`config.mk`:
```
export PLATFORM = ihp-sg13g2
export DESIGN_NAME = disp_hole_filler_flat
export DESIGN_NICKNAME = d
export VERILOG_FILES = /design/src/rtl/disp_filter_pkg.sv /design/src/rtl/disp_hole_filler_if.sv /design/src/rtl/frame_pos_counter.sv /design/src/rtl/disp_hole_filler.sv /design/src/flat_wrapper.sv
export SDC_FILE = /design/constraint.sdc
export NUM_CORES = 1
export LEC_CHECK = 0
export BUFFER_PORTS_ARGS = -buffer_cell sg13g2_buf_4
export CORE_MARGIN = 22
export CORE_UTILIZATION = 48
export DETAILED_ROUTE_END_ITERATION = 8
export PLACE_DENSITY_LB_ADDON = 0.05
export SETUP_SLACK_MARGIN = 0.4
export SLEW_MARGIN = 30
export SYNTH_ARGS = -nofsm -noshare
export SYNTH_HDL_FRONTEND = slang
export SYNTH_SLANG_ARGS = --single-unit
```
`constraint.sdc`:
```
create_clock -name clk -period 2 [get_ports clk]
set_input_delay 0.5 -clock clk [delete_from_list [all_inputs] [get_ports clk]]
set_output_delay 0.5 -clock clk [all_outputs]
set_load 0.005 [all_outputs]
```
`src/rtl/disp_filter_pkg.sv`:
```
// Shared types, defaults and helpers for the disparity filtering pipeline.
// Default geometry matches the decimated stream: 240x180 pixels, 5-bit disparity.
// conf_decay() halves a confidence value so that filled pixels read as less trustworthy.
package disp_filter_pkg;

    localparam int DISP_BITS_DEF        = 5;
    localparam int DEC_FRAME_WIDTH_DEF  = 240;
    localparam int DEC_FRAME_HEIGHT_DEF = 180;
    localparam int FILL_LIMIT_DEF       = 8;

    typedef struct packed {
        logic [DISP_BITS_DEF-1:0] disp;
        logic [7:0]               conf;
    } disp_conf_t;

    function automatic logic [7:0] conf_decay(input logic [7:0] conf);
        return conf >> 1;
    endfunction

endpackage

```
`src/rtl/disp_hole_filler_if.sv`:
```
// Stream bundle for the hole filler: pixel input side plus tagged output side.
// Input: in_data {disp, conf}, in_valid, in_ready. Output: out_disp/conf/filled/eol/eof, out_valid, out_ready.
// master = upstream/downstream environment, slave = the hole filler itself.
interface disp_hole_filler_if #(
    parameter int disp_bits = disp_filter_pkg::DISP_BITS_DEF
);
    logic [disp_bits+7:0] in_data;
    logic                 in_valid;
    logic                 in_ready;
    logic [disp_bits-1:0] out_disp;
    logic [7:0]           out_conf;
    logic                 out_filled;
    logic                 out_eol;
    logic                 out_eof;
    logic                 out_valid;
    logic                 out_ready;

    modport master (
        output in_data, in_valid, out_ready,
        input  in_ready, out_disp, out_conf, out_filled, out_eol, out_eof, out_valid
    );

    modport slave (
        input  in_data, in_valid, out_ready,
        output in_ready, out_disp, out_conf, out_filled, out_eol, out_eof, out_valid
    );
endinterface

```
`src/rtl/frame_pos_counter.sv`:
```
// Column/row position tracker for a raster-scanned frame; advances once per accepted pixel.
// Latency: eol_o/eof_o are combinational on the current position; position updates next edge.
// Backpressure: none of its own; the owner only pulses advance_i on an accepted beat.
// Ports: clk, reset_n, advance_i, clear_i (sync, has priority), col_o, row_o, eol_o, eof_o.
module frame_pos_counter #(
    parameter  int width  = 240,
    parameter  int height = 180,
    localparam int COL_W  = (width  > 1) ? $clog2(width)  : 1,
    localparam int ROW_W  = (height > 1) ? $clog2(height) : 1
) (
    input  logic             clk,
    input  logic             reset_n,
    input  logic             advance_i,
    input  logic             clear_i,
    output logic [COL_W-1:0] col_o,
    output logic [ROW_W-1:0] row_o,
    output logic             eol_o,
    output logic             eof_o
);
    logic [COL_W-1:0] col_q, col_d;
    logic [ROW_W-1:0] row_q, row_d;

    assign eol_o = (col_q == COL_W'(width - 1));
    assign eof_o = eol_o && (row_q == ROW_W'(height - 1));
    assign col_o = col_q;
    assign row_o = row_q;

    always_comb begin
        col_d = col_q;
        row_d = row_q;
        if (clear_i) begin
            col_d = '0;
            row_d = '0;
        end else if (advance_i) begin
            if (eol_o) begin
                col_d = '0;
                row_d = eof_o ? '0 : row_q + ROW_W'(1);
            end else begin
                col_d = col_q + COL_W'(1);
            end
        end
    end

    always_ff @(posedge clk or negedge reset_n) begin
        if (!reset_n) begin
            col_q <= '0;
            row_q <= '0;
        end else begin
            col_q <= col_d;
            row_q <= row_d;
        end
    end
endmodule

```
`src/rtl/disp_hole_filler.sv`:
```
// Replaces low-confidence disparities with the last confident one in the row, bounded run length.
// Latency: one cycle; an accepted beat is on the outputs after the next clock edge.
// Backpressure: in_ready = !frame_restart && (!out_valid || out_ready); outputs hold while stalled.
// Ports: clk, reset_n, conf_thresh, frame_restart, bus (slave: in_* pixel stream, out_* tagged stream).
module disp_hole_filler
    import disp_filter_pkg::*;
#(
    parameter int disp_bits        = DISP_BITS_DEF,
    parameter int dec_frame_width  = DEC_FRAME_WIDTH_DEF,
    parameter int dec_frame_height = DEC_FRAME_HEIGHT_DEF,
    parameter int fill_limit       = FILL_LIMIT_DEF
) (
    input  logic              clk,
    input  logic              reset_n,
    input  logic [7:0]        conf_thresh,
    input  logic              frame_restart,
    disp_hole_filler_if.slave bus
);
    // Width never drops to zero so fill_limit=0 still elaborates (run_cnt < 0 is never true).
    localparam int RUN_W = (fill_limit > 0) ? $clog2(fill_limit + 1) : 1;
    localparam int COL_W = (dec_frame_width  > 1) ? $clog2(dec_frame_width)  : 1;
    localparam int ROW_W = (dec_frame_height > 1) ? $clog2(dec_frame_height) : 1;
    localparam logic [RUN_W-1:0] RUN_MAX = RUN_W'(fill_limit);

    logic [disp_bits-1:0] pix_disp;
    logic [7:0]           pix_conf;
    logic                 pix_good, fillable, in_rdy, accept;
    logic [COL_W-1:0]     pos_col;
    logic [ROW_W-1:0]     pos_row;
    logic                 pos_eol, pos_eof;
    logic                 unused_pos;

    logic [disp_bits-1:0] out_disp_q, out_disp_d, last_disp_q, last_disp_d;
    logic [7:0]           out_conf_q, out_conf_d, last_conf_q, last_conf_d;
    logic                 out_filled_q, out_filled_d, out_eol_q, out_eol_d;
    logic                 out_eof_q, out_eof_d, out_valid_q, out_valid_d;
    logic                 have_good_q, have_good_d;
    logic [RUN_W-1:0]     run_cnt_q, run_cnt_d;

    assign pix_disp = bus.in_data[disp_bits+7:8];
    assign pix_conf = bus.in_data[7:0];
    assign in_rdy   = !frame_restart && (!out_valid_q || bus.out_ready);
    assign accept   = bus.in_valid && in_rdy;
    assign pix_good = (pix_conf >= conf_thresh);
    assign fillable = have_good_q && (run_cnt_q < RUN_MAX);

    frame_pos_counter #(
        .width  (dec_frame_width),
        .height (dec_frame_height)
    ) u_pos (
        .clk       (clk),
        .reset_n   (reset_n),
        .advance_i (accept),
        .clear_i   (frame_restart),
        .col_o     (pos_col),
        .row_o     (pos_row),
        .eol_o     (pos_eol),
        .eof_o     (pos_eof)
    );

    // Only the markers matter here; the raw position is for later frame-writer stages.
    assign unused_pos = ^{pos_col, pos_row};

    always_comb begin
        out_disp_d   = out_disp_q;
        out_conf_d   = out_conf_q;
        out_filled_d = out_filled_q;
        out_eol_d    = out_eol_q;
        out_eof_d    = out_eof_q;
        out_valid_d  = out_valid_q;
        last_disp_d  = last_disp_q;
        last_conf_d  = last_conf_q;
        have_good_d  = have_good_q;
        run_cnt_d    = run_cnt_q;
        if (frame_restart) begin
            // Pending beat is dropped; the output data fields are don't-care while invalid.
            out_valid_d = 1'b0;
            have_good_d = 1'b0;
            run_cnt_d   = '0;
        end else if (accept) begin
            out_valid_d = 1'b1;
            out_eol_d   = pos_eol;
            out_eof_d   = pos_eof;
            if (pix_good) begin
                out_disp_d   = pix_disp;
                out_conf_d   = pix_conf;
                out_filled_d = 1'b0;
                last_disp_d  = pix_disp;
                last_conf_d  = pix_conf;
                have_good_d  = 1'b1;
                run_cnt_d    = '0;
            end else if (fillable) begin
                out_disp_d   = last_disp_q;
                out_conf_d   = conf_decay(last_conf_q);
                out_filled_d = 1'b1;
                run_cnt_d    = run_cnt_q + RUN_W'(1);
            end else begin
                out_disp_d   = '0;
                out_conf_d   = '0;
                out_filled_d = 1'b0;
            end
            // Fill history never carries across a row boundary.
            if (pos_eol) begin
                have_good_d = 1'b0;
                run_cnt_d   = '0;
            end
        end else if (bus.out_ready) begin
            out_valid_d = 1'b0;
        end
    end

    always_ff @(posedge clk or negedge reset_n) begin
        if (!reset_n) begin
            out_disp_q   <= '0;
            out_conf_q   <= '0;
            out_filled_q <= 1'b0;
            out_eol_q    <= 1'b0;
            out_eof_q    <= 1'b0;
            out_valid_q  <= 1'b0;
            last_disp_q  <= '0;
            last_conf_q  <= '0;
            have_good_q  <= 1'b0;
            run_cnt_q    <= '0;
        end else begin
            out_disp_q   <= out_disp_d;
            out_conf_q   <= out_conf_d;
            out_filled_q <= out_filled_d;
            out_eol_q    <= out_eol_d;
            out_eof_q    <= out_eof_d;
            out_valid_q  <= out_valid_d;
            last_disp_q  <= last_disp_d;
            last_conf_q  <= last_conf_d;
            have_good_q  <= have_good_d;
            run_cnt_q    <= run_cnt_d;
        end
    end

    assign bus.in_ready   = in_rdy;
    assign bus.out_disp   = out_disp_q;
    assign bus.out_conf   = out_conf_q;
    assign bus.out_filled = out_filled_q;
    assign bus.out_eol    = out_eol_q;
    assign bus.out_eof    = out_eof_q;
    assign bus.out_valid  = out_valid_q;
endmodule

```
`src/flat_wrapper.sv`:
```
// flat-port wrapper written by rule: the top's interface ports become plain ports
module disp_hole_filler_flat import disp_filter_pkg::*;
#(
    parameter int disp_bits        = DISP_BITS_DEF,
    parameter int dec_frame_width  = DEC_FRAME_WIDTH_DEF,
    parameter int dec_frame_height = DEC_FRAME_HEIGHT_DEF,
    parameter int fill_limit       = FILL_LIMIT_DEF
)
  (clk, reset_n, conf_thresh, frame_restart, bus_in_data, bus_in_valid, bus_out_ready, bus_in_ready, bus_out_disp, bus_out_conf, bus_out_filled, bus_out_eol, bus_out_eof, bus_out_valid);
  disp_hole_filler_if #(.disp_bits(disp_bits)) bus_i ();
  input  logic clk;
  input  logic reset_n;
  input  logic [7:0] conf_thresh;
  input  logic frame_restart;
  input wire logic [$bits(bus_i.in_data)-1:0] bus_in_data;
  input wire logic [$bits(bus_i.in_valid)-1:0] bus_in_valid;
  input wire logic [$bits(bus_i.out_ready)-1:0] bus_out_ready;
  output wire logic [$bits(bus_i.in_ready)-1:0] bus_in_ready;
  output wire logic [$bits(bus_i.out_disp)-1:0] bus_out_disp;
  output wire logic [$bits(bus_i.out_conf)-1:0] bus_out_conf;
  output wire logic [$bits(bus_i.out_filled)-1:0] bus_out_filled;
  output wire logic [$bits(bus_i.out_eol)-1:0] bus_out_eol;
  output wire logic [$bits(bus_i.out_eof)-1:0] bus_out_eof;
  output wire logic [$bits(bus_i.out_valid)-1:0] bus_out_valid;
  assign bus_i.in_data = bus_in_data;
  assign bus_i.in_valid = bus_in_valid;
  assign bus_i.out_ready = bus_out_ready;
  assign bus_in_ready = bus_i.in_ready;
  assign bus_out_disp = bus_i.out_disp;
  assign bus_out_conf = bus_i.out_conf;
  assign bus_out_filled = bus_i.out_filled;
  assign bus_out_eol = bus_i.out_eol;
  assign bus_out_eof = bus_i.out_eof;
  assign bus_out_valid = bus_i.out_valid;
  disp_hole_filler #(.disp_bits(disp_bits), .dec_frame_width(dec_frame_width), .dec_frame_height(dec_frame_height), .fill_limit(fill_limit)) u_core (.clk(clk), .reset_n(reset_n), .conf_thresh(conf_thresh), .frame_restart(frame_restart), .bus(bus_i));
endmodule
```
==> results.yml <==
status:
  status: "completed"
global_route:
  gr-total-overflow: 0
  grt_pass1_vias: 2057
  grt_pass1_wl_mm: 12.6
  antenna_found_initial: 0
  grt_usage_pct: 5.70
  grt_max_degree: 9
yosys:
  synth.area.top_cells: "dfrbpq_1, o21ai_1, nand2_1, nor2_1, a22oi_1"
  synth_top_cell_by_area: "dfrbpq_1"
  yosysWarnings: 1
  synth_cells: 269
  synth.top_cell.area_share_pct: 53.9
  syn-num-nets: 295
  netlist_area_um2: 4550
  synth-seq-cells: 50
  ys_seq_area_share_pct: 53.9
  synth_top_cells_by_count: "dfrbpq_1, o21ai_1, inv_1"
  synthFlopType: "dfrbpq_1"
  synth.distinct_cells: 37
  yosysMostFrequentCell: "dfrbpq_1"
  avgSynthCellArea_um2: 16.9
critical_path:
  cpMostUsedCell: "a221oi_1"
  slowest_delay_ns: 0.26
  cp.arrival_ns: 1.57
  worstPathRequired_ns: 2.10
  path_max_fanout: 8
  cp_cell_sequence: "buf_4 > nor2b_2 > a221oi_1 > a221oi_1 > or2_2 > nand2_1 > buf_1 > o21ai_1"
  worst-r2r-cell-count: 6
  timing_worst_setup_path_type: "input port to flip-flop"
  cp-start-kind: "input port"
  slowest_stage: "a221oi_1"
  critPathCaptureType: "flip-flop"
timing:
  drv_fanout: 0
  slew_viol_final: 0
  max_slew_margin_pct: 87.0
  hold_violations: 0
  post-route-period-util_pct: 73.4
  setup_viol: 0
  tightestPinTransition_ns: 0.327
  period_minus_slack_ns: 1.47
  max_freq_ghz: 0.682
  fin_tns_setup_ns: 0
  rsz0062_at_grt: "no"
  fin_skew_ns: 0.00249
clock_tree:
  cts_setup_buffers: 0
  root_buffer: "buf_4"
  hold_buffers: 0
  clk_path_buf_depth: 2
  clkTransAtPathRegs_ns: 0.05
  cts_max_level: 3
  clk_latency_ns: 0.23
  cts_tree: "done"
  cts.sinks: 50
  cts_resized: 0
  cts_made_buffers: 9
cells_and_area:
  design_area_um2: 5410
  area_growth_pct: 18.9
  final_cells: 342
  diodes: 0
  nets: 364
  nFillCells: 511
  drive_gt1_share_pct: 19.0
floorplanning:
  dieArea_um2: 20000
  die_w_um: 141
  rows: 25
  die_y_um: 141
  nWellTaps: 0
  core_area_um2: 9160
  ios: 44
  initial_core_util_pct: 49.6
placement:
  dp_cells: 327
  io_buffers: 43
  globalplace.congestion: 0.488
  postPlaceCellArea_um2: 5240
  dp_hpwl_mm: 6.41
detailed_routing:
  drt_iter0_markers: 69
  ant_nets: 0
  drc: 0
  route.detailed.wl_per_inst_um: 23.4
  num_vias: 2005
  dr.pass1.iters: 4
  finalWirelength_mm: 8.01
  vias_per_cell: 5.86
power:
  leakage_nw: 261
  power_density_nw_per_um2: 408
  vdd_drop_max_uv: 5970
worst_hold_path:
  holdPathStages: 2
  hold_path.class: "flip-flop to flip-flop"
run:
  max_cap_violations: 0
## path summary, 6_finish.rpt
| path | endpoint | slack, ns | from |
|---|---|---|---|
| max | u_core.bus.out_disp[3] | 0.53 | conf_thresh[0] |
| min | u_core.bus.out_conf[1] | 0.30 | u_core.last_conf_q[2] |
| max reg2reg | u_core.u_pos.row_o[7] | 0.69 | u_core.u_pos.col_o[0] |
| min reg2reg | u_core.bus.out_conf[1] | 0.30 | u_core.last_conf_q[2] |
| max in group asynchronous | u_core.last_conf_q[2] | 1.02 | reset_n |
| min in group asynchronous | u_core.bus.out_eof | 0.46 | reset_n |
## critical path: cells and delay by family
family | cells | cell delay, ns
buf+inv | 2 | 0.23
compound gates | 3 | 0.45
simple gates | 3 | 0.38
## cell usage in the layout (no fill, tap or decap), types with 3 or more instances in the layout
cell type	n
nor4_1	5
a22oi_1	13
nor2_1	21
inv_1	29
o21ai_1	35
a21oi_1	5
nand2_1	21
nand3_1	10
buf_4	53
nor2b_1	6
nand4_1	7
nor3_1	6
buf_1	22
nand2b_1	9
or3_1	4
a21o_1	3
dfrbpq_1	50
xor2_1	8
and2_1	8
xnor2_1	4
## sequential cells by signal, indices dropped and copies added, names as in the netlist
| register | cells |
|---|---|
| u_core.bus.out_conf | 8 |
| u_core.bus.out_disp | 5 |
| u_core.bus.out_eof | 1 |
| u_core.bus.out_eol | 1 |
| u_core.bus.out_filled | 1 |
| u_core.bus.out_valid | 1 |
| u_core.have_good_q | 1 |
| u_core.last_conf_q | 7 |
| u_core.last_disp_q | 5 |
| u_core.run_cnt_q | 4 |
| u_core.u_pos.col_o | 8 |
| u_core.u_pos.row_o | 8 |
## report_power, final
group / internal, mW / switching, mW
Sequential: 1.51 / 0.0336
Combinational: 0.139 / 0.131
Clock: 0.175 / 0.219
Total: 1.82 / 0.383
## logic make-up (layout without fill, tap and decap cells)
family                    Yosys count  in the layout  share of synthesized area (%)
xor gates and xnor gates           12             12                           3.83
buffers and inverters              33            106                           5.47
muxes                               2              2                          0.798
AOI/OAI and AO/OA                  59             59                           12.9
and+or+nand+nor                   113            113                           23.1
DFF                                50             50                           53.9
## per-stage QoR
step	setup slack, ns	total power [mW]	hold slack, ns	utilization [%]
2_1_floorplan	0.505	1.68	0.267	-
3_3_place_gp	0.279	1.83	0.289	57.2
3_5_place_dp	0.290	1.83	0.291	57.2
4_1_cts	0.535	2.22	0.305	59.0
5_1_grt	0.416	2.29	0.320	59.0
6_report	0.533	2.20	0.304	59.0
## layout make-up
cell class | instances | area [um^2] | area share (%)
Clock buffer | 9 | 131 | 2.42
Sequential cell | 50 | 2450 | 45.3
Inverter | 24 | 136 | 2.52
Multi-Input combinational cell | 186 | 1850 | 34.2
Timing Repair Buffer | 67 | 807 | 14.9
Clock inverter | 6 | 32.7 | 0.604
## routing by layer
metal   vias up  global-route usage (%)  wire length [um]
Metal1     1110                       -                 -
Metal2      879                    15.1              4390
Metal3       16                    8.56              3520
Metal4        0                       0                94
Metal5        -                       0                 0
No activity file was read; power rests on OpenSTA's default activity.
